File: config.mk
export PLATFORM = asap7
export DESIGN_NAME = la_muxi_pipe
export DESIGN_NICKNAME = d
export VERILOG_FILES = /design/src/rtl/la_muxi_pipe.sv
export SDC_FILE = /design/constraint.sdc
export NUM_CORES = 1
export LEC_CHECK = 0
export BUFFER_PORTS_ARGS = -buffer_cell BUFx2_ASAP7_75t_R
export CELL_PAD_IN_SITES_DETAIL_PLACEMENT = 0
export CELL_PAD_IN_SITES_GLOBAL_PLACEMENT = 1
export CORE_AREA = 0.5 0.5 4.6 4.8
export CORNER = TC
export CTS_BUF_LIST = BUFx16f_ASAP7_75t_R
export DETAILED_ROUTE_END_ITERATION = 7
export DIE_AREA = 0 0 5.1 5.3
export PLACE_DENSITY_LB_ADDON = 0.1
export SETUP_SLACK_MARGIN = 40.0
export SLEW_MARGIN = 5
export SYNTH_ARGS = -nofsm -noshare
export SYNTH_HDL_FRONTEND = slang
export SYNTH_SLANG_ARGS = --single-unit
File: constraint.sdc
# times in ps, capacitances in fF
create_clock -name clk -period 191 [get_ports clk]
set_input_delay 28.65 -clock clk [delete_from_list [all_inputs] [get_ports clk]]
set_output_delay 28.65 -clock clk [all_outputs]
set_load 2 [all_outputs]
File: src/rtl/la_muxi_pipe.sv
// Parametrised N-input binary-select mux with optional output inversion,
// delivered through a registered valid/ready stage backed by a one-entry skid register.
module la_muxi_pipe #(
    parameter int    N    = 3,
    parameter int    W    = 1,
    parameter int    SW   = 2,
    parameter int    INV  = 1,
    parameter string PROP = "DEFAULT"
) (
    input  logic             clk,
    input  logic             reset,
    input  logic [N*W-1:0]   in,
    input  logic [SW-1:0]    sel,
    input  logic             in_valid,
    output logic             in_ready,
    output logic [W-1:0]     out,
    output logic             out_sat,
    output logic             out_valid,
    input  logic             out_ready
);

    // Encoding is (out_valid, skid_valid) so both handshake outputs are plain register bits.
    typedef enum logic [1:0] {
        ST_EMPTY = 2'b00,
        ST_ONE   = 2'b10,
        ST_FULL  = 2'b11
    } state_t;

    localparam logic [SW:0]   N_EXT    = (SW + 1)'(N);
    localparam logic [SW-1:0] LAST_IDX = SW'(N - 1);
    localparam logic [W-1:0]  RST_DATA = (INV != 0) ? {W{1'b1}} : {W{1'b0}};

    generate
        if (N < 2 || (2 ** SW) < N) begin : g_bad_params
            $error("la_muxi_pipe: need N >= 2 and 2**SW >= N (N=%0d SW=%0d)", N, SW);
        end
        if (PROP != "DEFAULT") begin : g_prop_custom
            // PROP only carries implementation hints; it changes nothing here.
        end
    endgenerate

    logic [W-1:0]  in_arr_s [N];
    logic [SW-1:0] idx_s;
    logic          sel_sat_s;
    logic [W-1:0]  sel_data_s;
    logic [W-1:0]  pay_data_s;

    state_t        state_r;
    state_t        state_nxt_s;
    logic          accept_s;
    logic          xfer_s;
    logic          load_main_in_s;
    logic          load_main_skid_s;
    logic          load_skid_s;

    logic [W-1:0]  main_data_r;
    logic          main_sat_r;
    logic [W-1:0]  skid_data_r;
    logic          skid_sat_r;

    genvar k;
    for (k = 0; k < N; k++) begin : g_unpack
        assign in_arr_s[k] = in[k*W +: W];
    end

    // Payload formation: saturating select plus optional inversion.
    always_comb begin
        sel_sat_s  = ({1'b0, sel} >= N_EXT);
        idx_s      = sel;
        if (sel_sat_s) begin
            idx_s = LAST_IDX;
        end else begin
            idx_s = sel;
        end
        sel_data_s = in_arr_s[idx_s];
        if (INV != 0) begin
            pay_data_s = ~sel_data_s;
        end else begin
            pay_data_s = sel_data_s;
        end
    end

    assign out_valid = state_r[1];
    assign in_ready  = ~state_r[0];
    assign accept_s  = in_valid & in_ready;
    assign xfer_s    = out_valid & out_ready;

    // Next-state and register-load decisions for the main/skid pair.
    always_comb begin
        state_nxt_s      = state_r;
        load_main_in_s   = 1'b0;
        load_main_skid_s = 1'b0;
        load_skid_s      = 1'b0;
        case (state_r)
            ST_EMPTY: begin
                if (accept_s) begin
                    state_nxt_s    = ST_ONE;
                    load_main_in_s = 1'b1;
                end else begin
                    state_nxt_s = ST_EMPTY;
                end
            end
            ST_ONE: begin
                if (accept_s && xfer_s) begin
                    state_nxt_s    = ST_ONE;
                    load_main_in_s = 1'b1;
                end else if (accept_s) begin
                    state_nxt_s = ST_FULL;
                    load_skid_s = 1'b1;
                end else if (xfer_s) begin
                    state_nxt_s = ST_EMPTY;
                end else begin
                    state_nxt_s = ST_ONE;
                end
            end
            ST_FULL: begin
                if (xfer_s) begin
                    state_nxt_s      = ST_ONE;
                    load_main_skid_s = 1'b1;
                end else begin
                    state_nxt_s = ST_FULL;
                end
            end
            default: begin
                state_nxt_s = ST_EMPTY;
            end
        endcase
    end

    // State register.
    always_ff @(posedge clk or posedge reset) begin
        if (reset) begin
            state_r <= ST_EMPTY;
        end else begin
            state_r <= state_nxt_s;
        end
    end

    // Main output register: fresh payload, or the skid entry when draining from FULL.
    always_ff @(posedge clk or posedge reset) begin
        if (reset) begin
            main_data_r <= RST_DATA;
            main_sat_r  <= 1'b0;
        end else if (load_main_in_s) begin
            main_data_r <= pay_data_s;
            main_sat_r  <= sel_sat_s;
        end else if (load_main_skid_s) begin
            main_data_r <= skid_data_r;
            main_sat_r  <= skid_sat_r;
        end
    end

    // Skid register: catches the beat accepted while the output is stalled.
    always_ff @(posedge clk or posedge reset) begin
        if (reset) begin
            skid_data_r <= RST_DATA;
            skid_sat_r  <= 1'b0;
        end else if (load_skid_s) begin
            skid_data_r <= pay_data_s;
            skid_sat_r  <= sel_sat_s;
        end
    end

    assign out     = main_data_r;
    assign out_sat = main_sat_r;

endmodule
==> metrics.yaml, run 1 <==
synthesis:
  synth_area_um2: 5.22
  yosysSeqAreaShare_pct: 43.6
  ys_seq_elements: 6
  postSynthCellCount: 40
  netlist.area_leader.share_pct: 43.6
  synth_area_per_cell_um2: 0.131
  synth_top_area_cell: "DFFASRHQNx1"
  synth_cell_types: 20
  yosysWarningCount: 1
  synthTopCellsByArea: "DFFASRHQNx1 (44%), INVx1 (6.7%), NAND2x1 (6.7%), OR3x1 (5.0%), AOI21x1 (4.5%)"
grt:
  track_usage_pct: 5.73
  grt.overflow.total: 0
  grt_max_degree: 7
  grt_pass1_wl_um: 177
  grt_pass1_vias: 463
floorplan:
  start_util_pct: 31.8
  rows: 15
  num_io_pins: 13
  core-area_um2: 16.4
  die_area_um2: 27.0
  die-height_um: 5.30
  fp.dieW_um: 5.10
cells_and_area:
  antenna_cells: 0
  area_growth_syn_to_layout_pct: 80.4
  final_cell_mix: "BUFx3 (10), BUFx2 (8), INVx1 (7)"
  design_area_um2: 9.42
  final_common_cell: "BUFx3"
  nNetsFinal: 80
  drive_above_1_share_pct: 53.6
  utilization_pct: 57.4
critical_path:
  crit_required_ps: 162
  cp-start-kind: "register"
  crit_fanout: 4
  critical_path_arrival_ps: 162
  worstSetupPathType: "reg2out"
  cp-end-kind: "output pin"
  r2r-start: "state_r[1]"
  setup.worst_path.start: "state_r[1]"
  r2r_cells: 4
placement:
  place.gp.congestion: 0.483
  post_dp_cell_area_um2: 7.51
  numPortBuffers: 12
  dpl.hpwl_um: 81.4
timing:
  skew_ps: 1.04
  fmax_mhz: 5250
  min_period_ps: 190
  fin_tns_setup_ps: 0
  max_slew.worst_pin.slew_ps: 57.8
  drv_slew: 0
  relSlewSlack_pct: 81.9
  rsz0062_at_grt: "true"
  setup_viol: 0
  fin_crit_sh_pct: 99.7
  finalHoldViolations: 0
route:
  ant_nets: 0
  post_drt_via_cell_ratio: 4.52
  dr_total_vias: 447
  drc: 0
  first_pass_iters: 2
  drtIter0Drc: 2
  wire_per_inst_um: 1.08
  wirelength_um: 107
power_and_ir_drop:
  leakagePower_nw: 7.82
  power_density_nw_per_um2: 24400
  power_w: 0.000230
  peakVddDrop_v: 0.00889
clocking:
  cts-htree-levels: 1
  cts-root-buf: "BUFx16f"
  cts_tree: "built"
  insertion_delay_ps: 34
  clock_path_buffers: 2
  cts.sinks: 6
  clk_pin_slew_worst_paths_ps: 7
  hold_buffers: 0
  cts_made_buffers: 3
worst_hold_path:
  worstHoldPathType: "in2async"
run:
  cap_violations: 0
status:
  status: "finished, final reports clean"
[logic make-up (layout without fill, tap and decap cells)]
family          Yosys count  count (layout)  synth area share [%]
other cells               1               6                 0.838
simple gates             13              13                  24.3
flops                     6               6                  43.6
buf+inv                  11              35                  12.3
compound gates            9               9                  19.0
[state kept, by name, summed over array words and instances, names as in the netlist]
signal       flops
out              1
state_r          2
skid_data_r      1
out_sat          1
skid_sat_r       1
[worst paths after layout]
path	to	slack, ps
setup / recovery	out_valid	0.5
hold / removal	state_r[1]	7
setup reg to reg	out	0.6
hold reg to reg	out_sat	73
max in group asynchronous	skid_data_r	149
min in group clk	state_r[1]	28
[report_power, final]
part	total [W]	internal, W	switching (W)
combinational	0.0000538	0.0000304	0.0000234
clock	0.000131	0.000108	0.0000233
sequential	0.0000446	0.0000404	0.00000420
total	0.000230	0.000179	0.0000510
[Yosys cell counts]
library cell,n
INVx2,1
NOR2x2,1
INVx1,8
NAND2x1,4
DFFASRHQNx1,6
AND5x1,1
AND4x2,1
OR3x1,3
INVx4,1
OR4x1,1
OAI22x1,1
AOI21x1,2
OA211x2,2
BUFx6f,1
AO21x2,1
TIEHIx1,1
OA21x2,1
NOR2x1,1
AO21x1,2
AND2x2,1
[critical path, cell delays in order (launching register included)]
cell         delay, ps
DFFASRHQNx1         73
BUFx3               31
INVx2                7
BUFx3               17
[per-stage QoR]
step	worst slack, ps	hold slack, ps	std cells
2_1_floorplan	-8.34	21.4	45
3_3_place_gp	-1.04	42.1	90
3_5_place_dp	-0.0838	42.0	90
4_1_cts	0.222	7.70	98
5_1_grt	-3.97	8.97	99
6_report	0.522	6.84	99
[repair_timing]
item,4_1_cts,5_1_grt
resized for setup,7,3
hold endpoints to repair,0,0
setup endpoints to repair,9,9
pin swaps,4,3
cloned,0,0
setup buffers,5,1
[cell type report]
cell class / count / area, um2
clock buffer: 3 / 0.962
fill: 93 / 6.98
inverter: 10 / 0.510
multi-input combinational: 22 / 2.49
sequential: 6 / 2.27
tap: 30 / 0.875
tie: 6 / 0.262
timing repair buffer: 22 / 2.04
[metal layers]
| layer | up-vias | track usage (%) | routed length (um) |
|---|---|---|---|
| M1 | 182 | - | - |
| M7 | - | 0 | 0 |
| M2 | 240 | 12.7 | 42 |
| M5 | 0 | 3.16 | 3 |
| M4 | 4 | 1.42 | 5 |
| M6 | 0 | 0 | 0 |
| M3 | 21 | 10.9 | 56 |
Note: power is estimated with default switching activity, not from simulation.
==> run 2, diff against run 1 <==
--- a/config.mk
+++ b/config.mk
@@ -5,14 +5,15 @@
 export SDC_FILE = /design/constraint.sdc
 export NUM_CORES = 1
 export LEC_CHECK = 0
+export ABC_AREA = 1
 export BUFFER_PORTS_ARGS = -buffer_cell BUFx2_ASAP7_75t_R
 export CELL_PAD_IN_SITES_DETAIL_PLACEMENT = 0
 export CELL_PAD_IN_SITES_GLOBAL_PLACEMENT = 1
-export CORE_AREA = 0.5 0.5 4.6 4.8
+export CORE_MARGIN = 0.5
+export CORE_UTILIZATION = 34
 export CORNER = TC
 export CTS_BUF_LIST = BUFx16f_ASAP7_75t_R
 export DETAILED_ROUTE_END_ITERATION = 7
-export DIE_AREA = 0 0 5.1 5.3
 export PLACE_DENSITY_LB_ADDON = 0.1
 export SETUP_SLACK_MARGIN = 40.0
 export SLEW_MARGIN = 5
==> run 2 against run 1 <==
Net effect: total power is 10% higher; worst hold slack better by 1.1 ps; maximum frequency grew 3.1%; utilization increased by 0.12 points; via count shrank 7.6%; sequential share of layout area decreased by 0.37 points; flip-flop and latch count unchanged; wire length fell by 16%; die area fell by 1.8%; non-clock buffer count down 4; clock-buffer cell count unchanged; synthesized area increased by 12%.
==> metrics.yaml, run 2 <==
status:
  status: "finished, final reports clean"
clocking:
  cts.sinks: 6  # unchanged
  cts_made_buffers: 3  # unchanged
  insertion_delay_ps: 34  # about the same
  cts-htree-levels: 1  # unchanged
  clk_pin_slew_worst_paths_ps: 7  # about the same
  cts_tree: "built"
  cts-root-buf: "BUFx16f"
  clock_path_buffers: 2  # unchanged
timing:
  fin_tns_setup_ps: 0  # unchanged
  relSlewSlack_pct: 81.2  # -0.79 points
  fmax_mhz: 5410  # +3.1%
  rsz0062_at_grt: "true"
  finalHoldViolations: 0  # unchanged
  drv_slew: 0  # unchanged
  max_slew.worst_pin.slew_ps: 60.3  # +2.51 ps
  fin_crit_sh_pct: 96.8  # -3.0 points
  setup_viol: 0  # unchanged
  skew_ps: 0.635  # -0.410 ps
  min_period_ps: 185  # -5.68 ps
  hold_ws_ps: 7.93  # +1.09 ps
cells_and_area:
  final_common_cell: "BUFx2"
  largest_register_ff_count: 2  # unchanged
  drive_above_1_share_pct: 49.3  # -4.3 points
  utilization_pct: 57.5  # +0.12 points
  regMostFlops: "state_r"
  antenna_cells: 0  # unchanged
  final_cell_mix: "BUFx2 (8), NAND2x1 (7), BUFx3 (7)"
  area_growth_syn_to_layout_pct: 63.2
  num-fill-cells: 88  # -5.4%
  nNetsFinal: 82  # +2.5%
power_and_ir_drop:
  peakVddDrop_v: 0.00703  # -21%
  switching_power_w: 0.0000639  # +25%
  power_frac_comb_pct: 27.9  # +4.5 points
  pwr-share-seq_pct: 20.3  # +0.9 points
  clkPwrFrac_pct: 51.8  # -5.4 points
  power_density_nw_per_um2: 26400  # +8.3%
  swShare_pct: 25.3  # +3.1 points
  p_int_w: 0.000189  # +5.6%
  leakagePower_nw: 7.37  # -5.8%
synthesis:
  ys.flop_type: "DFFASRHQNx1"
  netlist.area_leader.share_pct: 38.8  # -4.8 points
  yosysMostFrequentCell: "NAND2x1"
  synth_area_um2: 5.86  # +12%
  synthTopCellsByArea: "DFFASRHQNx1 (39%), NAND2x1 (10%), AOI21x1 (8.0%), OAI21x1 (8.0%), NAND2x2 (5.0%)"
  synth_area_per_cell_um2: 0.130  # -0.20%
  synth_cell_types: 15  # -25%
  yosysWarningCount: 1  # unchanged
  synth.top_cells.by_count: "NAND2x1 (7), DFFASRHQNx1 (6), INVx1 (5)"
  synth_top_area_cell: "DFFASRHQNx1"
  ys_seq_elements: 6  # unchanged
  postSynthCellCount: 45  # +13%
  yosysSeqAreaShare_pct: 38.8  # -4.8 points
  synth-async-reset-ratio_pct: 100  # unchanged
route:
  drtIter0Drc: 0  # -2
  wl_m3_um: 41  # -27%
  wl_m2_um: 39  # -7.1%
  dr_total_vias: 413  # -7.6%
  first_pass_iters: 1  # -1
  drc: 0  # unchanged
  m4_length_um: 6  # +20%
  post_drt_via_cell_ratio: 4.09  # -9.4%
  ant_nets: 0  # unchanged
  wirelength_um: 90  # -16%
  wire_per_inst_um: 0.891  # -18%
floorplan:
  die-height_um: 5.15  # -2.8%
  core-area_um2: 16.6  # +1.3%
  rows: 15  # unchanged
  die_area_um2: 26.5  # -1.8%
  start_util_pct: 35.3  # +3.4 points
  num_io_pins: 13  # unchanged
  fp.dieW_um: 5.15  # +1.0%
run:
  cap_violations: 0  # unchanged
placement:
  place.gp.congestion: 0.482  # -0.17%
  numPortBuffers: 12  # unchanged
  dpl.hpwl_um: 78  # -4.2%
grt:
  grt_pass1_vias: 392  # -15%
  grt.overflow.total: 0  # unchanged
  grt_max_degree: 7  # unchanged
  grt_pass1_wl_um: 162  # -8.5%
  track_usage_pct: 5.27  # -0.45 points
critical_path:
  r2r-start: "state_r[1]"
  cp-end-kind: "register"
  worstSetupPathType: "reg2reg"
  crit_required_ps: 205  # +43 ps
  setup.worst_path.start: "state_r[1]"
  cp-start-kind: "register"
  critical_path_arrival_ps: 199  # +37 ps
  crit_fanout: 3  # -1
worst_hold_path:
  worstHoldPathType: "in2async"
## run 2: final timing paths
kind	endpoint	slack (ps)	depth (start not counted)
hold / removal	out_sat	8	2
setup reg to reg	out_sat	6	5
setup / recovery	out_sat	6	5
min in group clk	state_r[0]	25	2
max in group asynchronous	skid_data_r	147	2
hold reg to reg	skid_data_r	73	3
## run 2: logic make-up after synthesis
group | Yosys count | synth area share [%]
other | 1 | 0.746
flip-flops | 6 | 38.8
AND/OR/NAND/NOR | 16 | 29.1
buffers and inverters | 12 | 12.2
AO/OA/AOI/OAI | 10 | 19.2
## run 2: timing repair
action                     4_1_cts  5_1_grt
setup buffers                    2        2
gates resized for setup         11        0
pin swaps                        2        2
setup endpoints to repair        9        9
hold buffers                     0        0
## run 2: per-layer routing
| metal | up-vias | GRT usage, % | part of all wire [%] |
|---|---|---|---|
| M1 | 179 | - | - |
| M2 | 208 | 11.4 | 43 |
| M3 | 20 | 8.48 | 46 |
| M4 | 6 | 2.85 | 6.7 |
| M5 | 0 | 3.61 | 3.3 |
| M6 | 0 | 0 | 0 |
| M7 | - | 0 | 0 |
## run 2: critical path, stage by stage, from the launching register on
cell         delay [ps]
DFFASRHQNx1          73
NOR2x2               26
INVx3                16
NAND2x1              14
AND2x2               23
OAI21x1              11
## run 2: area by class of cell
type	instances	area (um2)	share of cell area [%]
Clock buffer	3	0.962	10.1
Inverter	12	0.729	7.62
Multi-Input combinational cell	26	2.83	29.6
Sequential cell	6	2.27	23.8
Tap cell	30	0.875	9.15
Tie cell	6	0.262	2.74
Timing Repair Buffer	18	1.63	17.1
## run 2: through the flow
stage	power (W)	setup WS [ps]	area, um2	cells
after floorplan	0.0000908	-4.02	6.08	50
after CTS	0.000250	5.47	9.39	99
after detailed placement	0.000105	-0.957	8.00	94
after global routing	0.000260	-0.856	9.56	101
final	0.000253	6.21	9.56	101
after global placement	0.000105	-0.459	8.00	94
## run 2: power groups by stage
stage	logic (W)	registers, W	clock network [W]
global route	0.0000742	0.0000520	0.000134
detailed placement	0.0000530	0.0000518	0
floorplan	0.0000390	0.0000517	0
global placement	0.0000530	0.0000518	0
finish	0.0000705	0.0000514	0.000131
CTS	0.0000672	0.0000515	0.000132
==> run 3, diff against run 2 <==
--- a/config.mk
+++ b/config.mk
@@ -9,7 +9,6 @@
 export BUFFER_PORTS_ARGS = -buffer_cell BUFx2_ASAP7_75t_R
 export CELL_PAD_IN_SITES_DETAIL_PLACEMENT = 0
 export CELL_PAD_IN_SITES_GLOBAL_PLACEMENT = 1
-export CORE_MARGIN = 0.5
 export CORE_UTILIZATION = 34
 export CORNER = TC
 export CTS_BUF_LIST = BUFx16f_ASAP7_75t_R
==> run 3 against run 2 <==
Net effect: critical path depth unchanged; combinational power down 4.0%; final cell count fell by 0.99%; first-iteration DRC count increased by 11; sequential power about the same; final area shrank 0.46%; global-route usage down 1.2 points; non-clock buffer count is 1 lower; utilization decreased by 0.26 points; worst hold slack worse by 0.52 ps; sequential share of layout area increased by 0.11 points; total power shrank 1.2%; critical path type unchanged; critical endpoint is now skid_data_r; largest cell class unchanged.
==> metrics.yaml, run 3 (synthesis gave the netlist of run 2 again) <==
route:
  wire_per_inst_um: 0.970  # +8.9%
  dr_total_vias: 407  # -1.5%
  wirelength_um: 97  # +7.8%
  post_drt_via_cell_ratio: 4.07  # -0.47%
  first_pass_iters: 2  # +1
  ant_nets: 0  # unchanged
  drc: 0  # unchanged
  drtIter0Drc: 11  # +11
clocking:
  cts-root-buf: "BUFx16f"
  clk_pin_slew_worst_paths_ps: 7  # about the same
  cts.sinks: 6  # unchanged
  cts_tree: "built"
  cts-htree-levels: 1  # unchanged
  cts_made_buffers: 3  # unchanged
  clock_path_buffers: 2  # unchanged
  insertion_delay_ps: 34  # about the same
timing:
  finalHoldViolations: 0  # unchanged
  relSlewSlack_pct: 80.9  # -0.24 points
  min_period_ps: 184  # -0.490 ps
  setup_viol: 0  # unchanged
  drv_slew: 0  # unchanged
  fmax_mhz: 5430  # +0.27%
  rsz0062_at_grt: "true"
  setup_slack_ps: 6.70  # +0.490 ps
  max_slew.worst_pin.slew_ps: 61.1  # +0.780 ps
  fin_crit_sh_pct: 96.5  # -0.26 points
  skew_ps: 0.799  # +0.165 ps
cells_and_area:
  instances_no_fill: 100  # -0.99%
  drive_above_1_share_pct: 50.0  # +0.70 points
  largest_register_ff_count: 2  # unchanged
  final_cell_mix: "BUFx2 (9), NAND2x1 (6), DFFASRHQNx1 (6), TIEHIx1 (6)"
  regMostFlops: "state_r"
  area_growth_syn_to_layout_pct: 62.4
  final_common_cell: "BUFx2"
  nNetsFinal: 81  # -1.2%
  antenna_cells: 0  # unchanged
floorplan:
  die_area_um2: 37.8  # +43%
  num_io_pins: 13  # unchanged
  fp.dieW_um: 6.15  # +19%
  die-height_um: 6.15  # +19%
  start_util_pct: 35.3  # unchanged
  core-area_um2: 16.6  # unchanged
  rows: 15  # unchanged
critical_path:
  cp-start-kind: "register"
  cp-end-kind: "register"
  worstSetupPathType: "reg2reg"
  crit_fanout: 4  # +1
  crit_required_ps: 205  # about the same
  critical_path_arrival_ps: 199  # about the same
grt:
  grt_pass1_vias: 410  # +4.6%
  track_usage_pct: 4.07  # -1.2 points
  grt_pass1_wl_um: 170  # +4.9%
  grt_max_degree: 7  # unchanged
  grt.overflow.total: 0  # unchanged
status:
  status: "finished, final reports clean"
power_and_ir_drop:
  power_density_nw_per_um2: 26200  # -0.73%
  peakVddDrop_v: 0.00985  # +40%
  leakagePower_nw: 7.27  # -1.3%
placement:
  dpl.hpwl_um: 82.3  # +5.5%
  place.gp.congestion: 0.477  # -0.95%
  place_ws_ps: -1.30  # -0.348 ps
  dp_cells: 94  # unchanged
  numPortBuffers: 12  # unchanged
worst_hold_path:
  worstHoldPathType: "in2async"
run:
  cap_violations: 0  # unchanged
[run 3: cell type report]
| cell class | instances | area (um2) |
|---|---|---|
| multi-input combinational | 26 | 2.89 |
| timing repair buffer | 17 | 1.53 |
| inverter | 12 | 0.729 |
| tap | 30 | 0.875 |
| sequential | 6 | 2.27 |
| fill | 87 | 7.10 |
| clock buffer | 3 | 0.962 |
| tie | 6 | 0.262 |
[run 3: metrics by stage]
step	setup TNS, ps	total power [W]	utilization, %	hold slack (ps)	cell area, um2
4_1_cts	0	0.000252	57.3	8.23	9.52
3_3_place_gp	-0.383	0.000105	48.2	43.0	8.00
2_1_floorplan	-6.92	0.0000908	-	21.4	6.08
5_1_grt	-0.851	0.000258	57.3	8.47	9.52
3_5_place_dp	-1.30	0.000105	48.2	43.5	8.00
6_report	0	0.000250	57.3	7.40	9.52
[run 3: critical path: stages (launching register included)]
cell	delay, ps
DFFASRHQNx1	76
NOR2x2	24
INVx3	16
NOR2x2	18
NOR2x1	15
AOI21x1	13
[run 3: path summary, 6_finish.rpt]
| path | startpoint | endpoint | slack [ps] | cells past startpoint |
|---|---|---|---|---|
| max | state_r[1] | skid_data_r | 7 | 5 |
| min | reset | state_r[0] | 7 | 2 |
| max reg2reg | state_r[1] | skid_data_r | 7 | 5 |
| min reg2reg | skid_data_r | skid_data_r | 72 | 3 |
| max in group asynchronous | reset | skid_data_r | 148 | 2 |
| min in group clk | in_valid | state_r[0] | 24 | 2 |
[run 3: metal layers]
layer	wire [um]	up-vias	GRT usage [%]	share of wire [%]
M5	3	0	2.43	3.1
M4	14	9	3.78	14
M7	0	-	0	0
M3	43	18	6.96	44
M6	0	0	0	0
M1	-	177	-	-
M2	35	203	7.28	36
[run 3: power by group]
part / total (W) / internal, W / switching [W]
combinational: 0.0000677 / 0.0000344 / 0.0000333
clock: 0.000131 / 0.000108 / 0.0000228
sequential: 0.0000514 / 0.0000438 / 0.00000756
total: 0.000250 / 0.000186 / 0.0000637
[run 3: repair_timing]
| item | in CTS | in global routing |
|---|---|---|
| hold buffers | 0 | 0 |
| setup buffers | 3 | 0 |
| pin swaps | 2 | 1 |
| setup endpoints to repair | 9 | 9 |
| gates resized for setup | 11 | 0 |
